**src/rtl/ram_arbiter.sv**
```systemverilog
// ram_arbiter
// Shares the single SDRAM port of sdram_block between NCH masters. Every
// upstream channel and the downstream port use the same busy / rd_ready /
// rd_ack handshake. Arbitration is round-robin (PRIO=0) or fixed priority
// with channel 0 highest (PRIO=1). At most one read is outstanding, and the
// read data is routed back to the channel that issued the read.
//
// Ports
//   clk, rst          : clock, asynchronous active-low reset
//   m_addr/m_wr_data  : per-channel address / write data, channel i at [i*W +: W]
//   m_wr_en/m_rd_en   : per-channel write / read request (write wins if both set)
//   m_busy            : request on channel i is not accepted this cycle
//   m_rd_data/ready   : read data and its valid flag, routed to the owner only
//   m_rd_ack          : owner consumes its read data
//   ram_*             : downstream port towards sdram_block
//   grant             : current or last owning channel (debug)
module ram_arbiter #(
  parameter int NCH  = 2,
  parameter int AW   = 24,
  parameter int DW   = 16,
  parameter int PRIO = 0
) (
  input  logic                     clk,
  input  logic                     rst,
  input  logic [NCH*AW-1:0]        m_addr,
  input  logic [NCH*DW-1:0]        m_wr_data,
  input  logic [NCH-1:0]           m_wr_en,
  input  logic [NCH-1:0]           m_rd_en,
  output logic [NCH-1:0]           m_busy,
  output logic [NCH*DW-1:0]        m_rd_data,
  output logic [NCH-1:0]           m_rd_ready,
  input  logic [NCH-1:0]           m_rd_ack,
  output logic [AW-1:0]            ram_addr,
  output logic [DW-1:0]            ram_wr_data,
  output logic                     ram_wr_en,
  output logic                     ram_rd_en,
  input  logic                     ram_busy,
  input  logic [DW-1:0]            ram_rd_data,
  input  logic                     ram_rd_ready,
  output logic                     ram_rd_ack,
  output logic [$clog2(NCH)-1:0]   grant
);

  localparam int GW = $clog2(NCH);

  typedef enum logic [1:0] {IDLE, GRANT, WAIT_RD} state_t;

  state_t          state_q, state_d;
  logic [GW-1:0]   grant_q, grant_d;
  logic [GW-1:0]   rr_q, rr_d;

  logic [NCH-1:0]  req;
  logic [GW-1:0]   winner;
  logic            found;
  logic [GW:0]     cand;

  logic [AW-1:0]   sel_addr;
  logic [DW-1:0]   sel_wr_data;
  logic            sel_wr;
  logic            sel_rd;
  logic            sel_ack;
  logic            rd_ack;
  logic [GW-1:0]   rr_next;

  assign req   = m_wr_en | m_rd_en;
  assign grant = grant_q;

  // Winner selection. Round-robin scans upward from rr with a manual wrap so
  // the index stays GW bits wide; fixed priority scans downward so the
  // lowest requesting index is the last one written.
  always_comb begin
    winner = '0;
    found  = 1'b0;
    cand   = '0;
    if (PRIO != 0) begin
      for (int i = NCH - 1; i >= 0; i--) begin
        if (req[i]) winner = GW'(i);
      end
    end else begin
      for (int k = 0; k < NCH; k++) begin
        cand = {1'b0, rr_q} + (GW + 1)'(k);
        if (cand >= (GW + 1)'(NCH)) cand = cand - (GW + 1)'(NCH);
        if (!found && req[cand[GW-1:0]]) begin
          winner = cand[GW-1:0];
          found  = 1'b1;
        end
      end
    end
  end

  // Multiplexer picking the granted channel's request fields.
  always_comb begin
    sel_addr    = '0;
    sel_wr_data = '0;
    sel_wr      = 1'b0;
    sel_rd      = 1'b0;
    sel_ack     = 1'b0;
    for (int i = 0; i < NCH; i++) begin
      if (grant_q == GW'(i)) begin
        sel_addr    = m_addr[i*AW +: AW];
        sel_wr_data = m_wr_data[i*DW +: DW];
        sel_wr      = m_wr_en[i];
        sel_rd      = m_rd_en[i];
        sel_ack     = m_rd_ack[i];
      end
    end
  end

  assign rr_next = (grant_q == GW'(NCH - 1)) ? '0 : grant_q + GW'(1);

  // Next state and outputs. All outputs derive from the registered state so
  // an asynchronous reset drives them to their idle values immediately.
  always_comb begin
    state_d     = state_q;
    grant_d     = grant_q;
    rr_d        = rr_q;
    m_busy      = '1;
    m_rd_data   = '0;
    m_rd_ready  = '0;
    ram_addr    = '0;
    ram_wr_data = '0;
    ram_wr_en   = 1'b0;
    ram_rd_en   = 1'b0;
    rd_ack      = 1'b0;
    case (state_q)
      IDLE: begin
        if (|req) begin
          grant_d = winner;
          state_d = GRANT;
        end
      end
      GRANT: begin
        ram_addr    = sel_addr;
        ram_wr_data = sel_wr_data;
        ram_wr_en   = sel_wr;
        ram_rd_en   = sel_rd & ~sel_wr;
        for (int i = 0; i < NCH; i++) begin
          if (grant_q == GW'(i)) m_busy[i] = ram_busy;
        end
        if (sel_wr || sel_rd) begin
          if (!ram_busy) begin
            rr_d    = rr_next;
            state_d = sel_wr ? IDLE : WAIT_RD;
          end
        end else begin
          // Withdrawal: nothing was issued and rr keeps its value.
          state_d = IDLE;
        end
      end
      WAIT_RD: begin
        for (int i = 0; i < NCH; i++) begin
          if (grant_q == GW'(i)) begin
            m_rd_data[i*DW +: DW] = ram_rd_data;
            m_rd_ready[i]         = ram_rd_ready;
          end
        end
        rd_ack = sel_ack & ram_rd_ready;
        if (rd_ack) state_d = IDLE;
      end
      default: state_d = IDLE;
    endcase
  end

  assign ram_rd_ack = rd_ack;

  always_ff @(posedge clk or negedge rst) begin
    if (!rst) begin
      state_q <= IDLE;
      grant_q <= '0;
      rr_q    <= '0;
    end else begin
      state_q <= state_d;
      grant_q <= grant_d;
      rr_q    <= rr_d;
    end
  end

endmodule

```
**config.mk**
```make
export PLATFORM = asap7
export DESIGN_NAME = ram_arbiter
export DESIGN_NICKNAME = d
export VERILOG_FILES = /design/src/rtl/ram_arbiter.sv
export SDC_FILE = /design/constraint.sdc
export NUM_CORES = 1
export LEC_CHECK = 0
export BUFFER_PORTS_ARGS = -buffer_cell BUFx2_ASAP7_75t_R
export CORE_MARGIN = 1.5
export CORE_UTILIZATION = 39
export CORNER = BC
export CTS_BUF_LIST = BUFx2_ASAP7_75t_R BUFx4_ASAP7_75t_R BUFx8_ASAP7_75t_R
export CTS_CLUSTER_SIZE = 8
export DETAILED_ROUTE_END_ITERATION = 12
export PLACE_DENSITY_LB_ADDON = 0.25
export SLEW_MARGIN = 20
export SYNTH_ARGS = -nofsm -noshare
export SYNTH_HDL_FRONTEND = slang
export SYNTH_SLANG_ARGS = --single-unit
```
**constraint.sdc**
```tcl
# times in ps, capacitances in fF
create_clock -name clk -period 360 [get_ports clk]
set_input_delay 36 -clock clk [delete_from_list [all_inputs] [get_ports clk]]
set_output_delay 36 -clock clk [all_outputs]
set_load 0.5 [all_outputs]
```
==> results of run 1 <==
[flip-flops by register name, summed over array words and instances, names as in the netlist]
signal and cells:
grant 1, state_q 2, rr_q 1
[Yosys cell counts (all sizes together)]
master     count  area share, %
TIEHI          1           0.22
OAI21          2            1.2
OR3            4            1.8
OR2            1           0.45
OR4            1           0.52
AO32           1           0.59
NOR2           1           0.45
AOI211         1           0.89
AND4           1           0.52
DFFASRHQN      4            7.7
AO21          44             20
NAND2          5            2.5
OA21           1           0.52
AND3           5            2.2
OA211          1           0.59
AND2         118             53
BUF           16            6.5
INV            5            1.2
[through the flow]
stage	util [%]	power, mW	worst slack (ps)
floorplan	-	0.416	184
global placement	70.4	0.561	120
detailed placement	70.4	0.564	118
CTS	70.9	0.583	89.0
global route	70.9	0.608	76.8
finish	70.9	0.577	87.3
[final timing paths]
| kind | endpoint | slack, ps | cells after the start |
|---|---|---|---|
| setup / recovery | ram_wr_data[7] | 87 | 5 |
| hold / removal | grant$_DFFE_PN0P_ | 4 | 1 |
| setup reg to reg | state_q[1]$_DFFE_PN0P_ | 169 | 4 |
| hold reg to reg | rr_q$_DFFE_PN0P_ | 40 | 1 |
| max in group asynchronous | state_q[1]$_DFFE_PN0P_ | 345 | 1 |
| min in group clk | rr_q$_DFFE_PN0P_ | 34 | 3 |
[cell families (layout without fill, tap and decap cells)]
group	count (synthesis)	count (layout)	share of synthesized area (%)
and+or+nand+nor	136	136	61.0
AOI/OAI and AO/OA	50	50	23.4
buffers and inverters	21	195	7.65
DFF	4	4	7.72
other	1	4	0.223
[worst register-to-register path: cells and delay by family, from the launching register on]
kind	cells	stage delay, ps
flip-flops	1	72
AO/OA/AOI/OAI	3	65
buffers and inverters	1	39
[power breakdown]
part	internal, mW	switching, mW
logic	0.311	0.200
registers	0.0288	0.0178
clock network	0.0110	0.00738
[per-layer routing]
| metal | track usage (%) | share of wire (%) | vias to the layer above | routed length, um |
|---|---|---|---|---|
| M6 | 0 | 0 | 0 | 0 |
| M5 | 8.47 | 18 | 0 | 148 |
| M3 | 17.5 | 41 | 245 | 337 |
| M1 | - | - | 1031 | - |
| M7 | 0 | 0 | - | 0 |
| M4 | 4.35 | 13 | 140 | 103 |
| M2 | 16.3 | 28 | 1120 | 232 |
[area by class of cell]
| class | instances | share of cell area [%] |
|---|---|---|
| multi-input combinational | 186 | 49.0 |
| timing repair buffer | 187 | 40.4 |
| sequential | 4 | 4.48 |
| tap | 50 | 4.31 |
| inverter | 5 | 0.689 |
| clock buffer | 3 | 0.646 |
| tie | 4 | 0.517 |
==> impl_metrics.toml, run 1 <==
[run_status]
run_status = "finished, final reports clean"

[clocking]
cts_buffer_depth = 2
post_cts_resize_count = 0
cts_max_level = 1
cts_hold_buf = 0
postCtsSetupBuffers = 0
clock_tree_from_tritoncts = "built"
cts_root_buffer = "BUFx2_ASAP7_75t_R"
clk_transition_reported_paths_ps = 8
numCtsBuffers = 3
tritoncts_num_sinks = 4
insertion_delay_ps = 26

[timing]
report.final.slew_viol_count = 0
setup_tns_ps = 0
fin_crit_ps = 273
max_clock_freq_mhz = 3670
setup_violations = 0
finalClockSkew_ps = 1.26
layout_worst_path_cycle_share_pct = 75.8
max-slew-margin-rel_pct = 67.3
final.hold.worst_slack_ps = 4.15
worst-slew-pin-transition_ps = 105
finalHoldViolCount = 0
rsz0062_at_grt = "false"

[final_layout]
final_cell_mix = "BUFx2_ASAP7_75t_R (188), AND2x2_ASAP7_75t_R (118), AO21x1_ASAP7_75t_R (44), AND3x1_ASAP7_75t_R (5)"
ff_latch_area_sq_um = 1.52
final_layout_size_suffix_gt1_share_pct = 80.5
num-fill-cells = 314
multiInputGateArea_sq_um = 16.6
final_net_count = 497
mostFrequentLayoutCell = "BUFx2_ASAP7_75t_R"
area_delta_synth_final_pct = 72.3
fin_area_sq_um = 33.8
post_layout_nonfiller_instances = 439
diodes = 0

[detailed_routing]
antenna_violating_nets_post_route = 0
num_vias = 2536
routed_length_per_instance_um = 1.87
vias_per_cell = 5.78
drc_errors_left = 0
totalWireLength_um = 821
drtPass1Iterations = 4
drt-initial-drc-count = 55

[global_routing]
overflow = 0
globalRouteTotalUtil_pct = 9.40
grt_start_max_net_pins = 43
first_pass_grt_wire_length_um = 1210
via_count_of_the_first_global_routing_pass = 2450

[setup_path]
critical_path_class = "reg2out"
worst_r2r_startpoint = "grant$_DFFE_PN0P_"
worstPathMaxFanout = 32
worstPathCellList = "INVx2 > BUFx3 > AO21x1 > AND2x2 > BUFx2"
timing.critical_path.max_delay_family = "buffers and inverters"
crit_slowest_cell = "DFFASRHQNx1_ASAP7_75t_R"
critPathArrivalTime_ps = 237
timing.critical_path.to_type = "output pin"
crit_path_max_incr_delay_ps = 72
startpoint = "grant$_DFFE_PN0P_"
critical_path_buf_inv_count = 3
critPathRequiredTime_ps = 324
critPathLaunchType = "flop"

[synth]
postSynthCellCount = 212
synth_seq_cells = 4
synth.yosys.warnings = 1
synth_seq_area_share_pct = 7.72
syn-cell-area_sq_um = 19.6
synth.avg_cell_area_sq_um = 0.0926
synth_cell_type_count = 22

[die]
die-width_um = 10.1
design.core.area_sq_um = 47.7
vert_die_dim_um = 10.1
design.portCount = 186
fp.dieArea_sq_um = 102
core.rowCount = 25
initial_utilization_pct = 41.1

[pwr]
power.ir.vdd_worst_mv = 4.49
p_leak_nw = 24.2
cellPowerDensity_nw_per_um2 = 17000

[min_path]
worstHoldPathType = "in2async"

[placed_design]
placement.cell_area_sq_um = 33.6
dp_hpwl_um = 729
placement.io_buffers = 185
gp_routability_congestion = 0.540
numPlacedInstances = 436

[run]
max_cap_violations = 0
Power figures use the tool's default switching activity.
==> run 2, diff against run 1 <==
- CORE_UTILIZATION: 39 -> 33
- clock period: 360 -> 240 ps (I/O delays scaled with it)
==> run 2 against run 1 <==
  * Clock skew down 0.33 ps
  * Wire length is 1.7% higher
  * Final cell count grew 1.6%
  * First-iteration DRC count rose by 42%
  * Register-to-register slack got worse by 100 ps
  * Flip-flop and latch count stayed put
  * Critical path type unchanged
  * Critical path depth down 1
  * Sequential power grew 27%
  * Largest cell class unchanged
==> impl_metrics.toml, run 2 (same netlist as run 1, synthesis figures left out) <==
[pwr]
cellPowerDensity_nw_per_um2 = 25500
p_leak_nw = 24.4
power.ir.vdd_worst_mv = 6.56
power.total_uw = 872

[timing]
rsz0062_at_grt = "false"
setup_tns_ps = 0
fin_crit_ps = 229
max_clock_freq_mhz = 4360
worst-slew-pin-transition_ps = 104
report.final.slew_viol_count = 0
max-slew-margin-rel_pct = 67.6
finalHoldViolCount = 0
layout_worst_path_cycle_share_pct = 95.5
setup_violations = 0
finalClockSkew_ps = 0.934

[die]
vert_die_dim_um = 10.7
core.rowCount = 28
initial_utilization_pct = 33.9
design.portCount = 186
design.core.area_sq_um = 58.0
fp.dieArea_sq_um = 115
die-width_um = 10.7

[final_layout]
final_net_count = 498
mostFrequentLayoutCell = "BUFx2_ASAP7_75t_R"
finalCoreUtilization_pct = 59.0
largest_reg_flops = 2
area_delta_synth_final_pct = 74.2
num-fill-cells = 387
diodes = 0
post_layout_nonfiller_instances = 446
final_cell_mix = "BUFx2_ASAP7_75t_R (189), AND2x2_ASAP7_75t_R (118), AO21x1_ASAP7_75t_R (44), AND3x1_ASAP7_75t_R (5)"
final_layout_size_suffix_gt1_share_pct = 80.5
max_flop_register = "state_q"

[clocking]
post_cts_resize_count = 0
cts_buffer_depth = 2
cts_root_buffer = "BUFx2_ASAP7_75t_R"
clock_tree_from_tritoncts = "built"
cts_hold_buf = 1
postCtsSetupBuffers = 0
tritoncts_num_sinks = 4
numCtsBuffers = 3
insertion_delay_ps = 25
clk_transition_reported_paths_ps = 7
cts_max_level = 1

[placed_design]
gp_routability_congestion = 0.571
placement.io_buffers = 185
dp_hpwl_um = 736
numPlacedInstances = 442

[setup_path]
critical_path_class = "reg2out"
worstPathMaxFanout = 47
timing.critical_path.to_type = "output pin"
critPathLaunchType = "flop"
critPathRequiredTime_ps = 216
critPathArrivalTime_ps = 205

[global_routing]
first_pass_grt_wire_length_um = 1220
globalRouteTotalUtil_pct = 8.38
grt_start_max_net_pins = 48
overflow = 0
grt_use_m4_pct = 3.26
global_route.usage.m2_pct = 15.4
use_m3_pct = 15.6
via_count_of_the_first_global_routing_pass = 2483
gr-max-usage-layer = "M3"

[min_path]
worstHoldPathType = "in2async"

[detailed_routing]
num_vias = 2517
antenna_violating_nets_post_route = 0
m3_length_um = 348
detailroute.wirelength.m4_um = 100
totalWireLength_um = 835
wl_m2_um = 246
drc_errors_left = 0
drt-initial-drc-count = 78
routed_length_per_instance_um = 1.87
drtPass1Iterations = 2
vias_per_cell = 5.64

[run]
max_cap_violations = 0

[run_status]
run_status = "finished, final reports clean"
[run 2: routing by layer]
layer / up-vias / part of all wire (%)
M6: 0 / 0
M1: 1033 / -
M2: 1127 / 29
M5: 0 / 17
M3: 227 / 42
M7: - / 0
M4: 130 / 12
[run 2: worst paths after layout]
check	start	cells past startpoint	slack, ps	to
max in group asynchronous	rst	2	225	state_q[1]$_DFFE_PN0P_
setup / recovery	grant$_DFFE_PN0P_	4	11	m_rd_data[12]
hold / removal	rst	2	4	grant$_DFFE_PN0P_
setup reg to reg	grant$_DFFE_PN0P_	5	67	state_q[1]$_DFFE_PN0P_
hold reg to reg	rr_q$_DFFE_PN0P_	1	38	rr_q$_DFFE_PN0P_
min in group clk	ram_busy	3	22	rr_q$_DFFE_PN0P_
[run 2: per-stage QoR]
step           setup WS (ps)  hold WS (ps)  cell area (sq um)
2_1_floorplan           75.7          7.10               19.8
3_5_place_dp            45.1          21.7               33.9
3_3_place_gp            46.3          21.1               33.9
5_1_grt                 3.31          2.39               34.2
4_1_cts                 18.0          4.05               34.2
6_report                10.7          3.97               34.2
[run 2: where the power goes]
group | leakage, nW | switching, mW | total (mW) | internal, mW
clock network | 0.130 | 0.00986 | 0.0263 | 0.0164
registers | 0.455 | 0.0158 | 0.0591 | 0.0433
logic | 23.8 | 0.314 | 0.786 | 0.472
[run 2: worst max-delay path, cell delays in order, from the launching register on]
cell                     delay, ps
DFFASRHQNx1_ASAP7_75t_R         46
BUFx6f_ASAP7_75t_R              26
AND3x1_ASAP7_75t_R              55
AND2x2_ASAP7_75t_R              25
BUFx2_ASAP7_75t_R               13
[run 2: cell type report]
| class | instances | area [sq um] | share of cell area, % |
|---|---|---|---|
| Timing Repair Buffer | 188 | 13.9 | 40.5 |
| Sequential cell | 4 | 1.52 | 4.43 |
| Multi-Input combinational cell | 186 | 16.6 | 48.5 |
| Tie cell | 4 | 0.175 | 0.512 |
| Clock buffer | 3 | 0.219 | 0.639 |
| Tap cell | 56 | 1.63 | 4.77 |
| Inverter | 5 | 0.233 | 0.682 |
==> run 3, diff against run 2 <==
- CAP_MARGIN: not set -> 20
- CORE_UTILIZATION: 33 -> 39
- clock period: 240 -> 300 ps (I/O delays scaled with it)
==> run 3 against run 2 <==
  * Combinational power down 20%
  * Sequential power is 21% lower
  * Count of clock-buffer cells in the layout unchanged
  * Register-to-register slack improved by 48 ps
  * Non-clock buffer count is the same
  * Setup slack improved by 48 ps
  * Core utilization up 12 points
  * Clock power down 18%
  * Die area decreased by 11%
  * Highest routed layer unchanged
  * Hold slack better by 6.3 ps
  * Power fell by 21%
  * Critical path depth is the same
==> impl_metrics.toml, run 3 (same netlist as run 1, synthesis figures left out) <==
[detailed_routing]
detailroute.wirelength.m4_um = 109
wl_m2_um = 232
m3_length_um = 317
drt-initial-drc-count = 48
drc_errors_left = 0
antenna_violating_nets_post_route = 0
drtPass1Iterations = 2
totalWireLength_um = 820
vias_per_cell = 5.68
num_vias = 2499
routed_length_per_instance_um = 1.86

[setup_path]
critPathArrivalTime_ps = 211
crit_slowest_cell = "AND3x1_ASAP7_75t_R"
crit_path_max_incr_delay_ps = 58
crit_cells = 4
critical_path_buf_inv_count = 2
timing.critical_path.to_type = "output pin"
timing.critical_path.max_delay_family = "simple AND/OR/NAND/NOR gates"
timing.reg2reg.worst_path_depth = 5
worstPathMaxFanout = 34
critPathLaunchType = "flop"
worstPathCellList = "INVx2 > AND3x1 > AND2x2 > BUFx2"
critPathRequiredTime_ps = 270
critical_path_class = "reg2out"

[timing]
layout_worst_path_cycle_share_pct = 80.5
finalHoldViolCount = 0
setup_tns_ps = 0
max_clock_freq_mhz = 4140
worst-slew-pin-transition_ps = 108
max-slew-margin-rel_pct = 66.4
report.final.slew_viol_count = 0
rsz0062_at_grt = "false"
setup_violations = 0
fin_crit_ps = 241
finalClockSkew_ps = 0.905

[pwr]
internal_power_uw = 423
power.ir.vdd_worst_mv = 4.96
cellPowerDensity_nw_per_um2 = 20400
comb_power_share_pct = 90.2
power.share.switching_pct = 38.9
power.total_uw = 693
p_leak_nw = 24.3
pwr-share-seq_pct = 6.7
power.share.clock_pct = 3.1
total_switching_power_uw = 270

[clocking]
tritoncts_num_sinks = 4
cts_buffer_depth = 2
clock_tree_from_tritoncts = "built"
insertion_delay_ps = 26
clk_transition_reported_paths_ps = 7
cts_max_level = 1
post_cts_resize_count = 0
numCtsBuffers = 3
cts_root_buffer = "BUFx2_ASAP7_75t_R"

[final_layout]
final_layout_size_suffix_gt1_share_pct = 80.5
finalCoreUtilization_pct = 71.0
final_net_count = 498
num-fill-cells = 314
max_flop_register = "state_q"
final_cell_mix = "BUFx2_ASAP7_75t_R (189), AND2x2_ASAP7_75t_R (118), AO21x1_ASAP7_75t_R (44), AND3x1_ASAP7_75t_R (5)"
largest_reg_flops = 2
diodes = 0
fin_area_sq_um = 33.9
post_layout_nonfiller_instances = 440
area_delta_synth_final_pct = 72.7
mostFrequentLayoutCell = "BUFx2_ASAP7_75t_R"

[global_routing]
overflow = 0
globalRouteTotalUtil_pct = 9.19
grt_start_max_net_pins = 48
via_count_of_the_first_global_routing_pass = 2498
first_pass_grt_wire_length_um = 1190

[placed_design]
numPlacedInstances = 436
dp_hpwl_um = 723
placement.cell_area_sq_um = 33.6
gp_routability_congestion = 0.549
placement.io_buffers = 185

[die]
fp.dieArea_sq_um = 102
design.core.area_sq_um = 47.7
core.rowCount = 25
die-width_um = 10.1
design.portCount = 186
vert_die_dim_um = 10.1
initial_utilization_pct = 41.1

[run]
max_cap_violations = 0

[min_path]
worstHoldPathType = "in2async"

[run_status]
run_status = "finished, final reports clean"
[run 3: cell count changes in the layout (fill, tap and decap cells not counted)]
cell | before | now
BUFx3_ASAP7_75t_R | 0 | 2
BUFx6f_ASAP7_75t_R | 2 | 0
[run 3: layer usage]
layer / part of all wire [%] / track usage, %
M2: 28 / 16.0
M3: 39 / 15.9
M4: 13 / 4.27
M5: 20 / 9.80
M6: 0 / 0
M7: 0 / 0
[run 3: final cells by class]
cell class | count | area [sq um] | share of cell area, %
Inverter | 5 | 0.233 | 0.688
Tie cell | 4 | 0.175 | 0.516
Multi-Input combinational cell | 186 | 16.6 | 48.9
Clock buffer | 3 | 0.219 | 0.645
Sequential cell | 4 | 1.52 | 4.47
Tap cell | 50 | 1.46 | 4.30
Timing Repair Buffer | 188 | 13.7 | 40.5
[run 3: stage by stage]
stage	hold WS, ps	setup slack, ps
after floorplan	13.1	130
after global routing	9.70	50.8
after detailed placement	27.5	85.6
final	10.2	58.6
after global placement	27.2	87.3
after CTS	9.89	57.5
[run 3: power groups by stage]
stage               logic (mW)  registers [mW]  clock network [mW]
floorplan                0.453          0.0466                   0
global placement         0.627          0.0468                   0
detailed placement       0.630          0.0468                   0
CTS                      0.632          0.0466              0.0215
global route             0.657          0.0473              0.0227
finish                   0.625          0.0466              0.0215
[run 3: worst paths after layout]
check,endpoint,startpoint,slack [ps]
max,m_rd_data[22],grant$_DFFE_PN0P_,59
min,state_q[1]$_DFFE_PN0P_,rst,10
max reg2reg,state_q[1]$_DFFE_PN0P_,grant$_DFFE_PN0P_,115
min reg2reg,rr_q$_DFFE_PN0P_,rr_q$_DFFE_PN0P_,38
max in group asynchronous,grant$_DFFE_PN0P_,rst,279
min in group clk,state_q[1]$_DFFE_PN0P_,ram_busy,29
[run 3: what timing repair did]
item | CTS | global route
hold buffers | 1 | 0
setup buffers | 0 | 0
hold endpoints to repair | 4 | 0
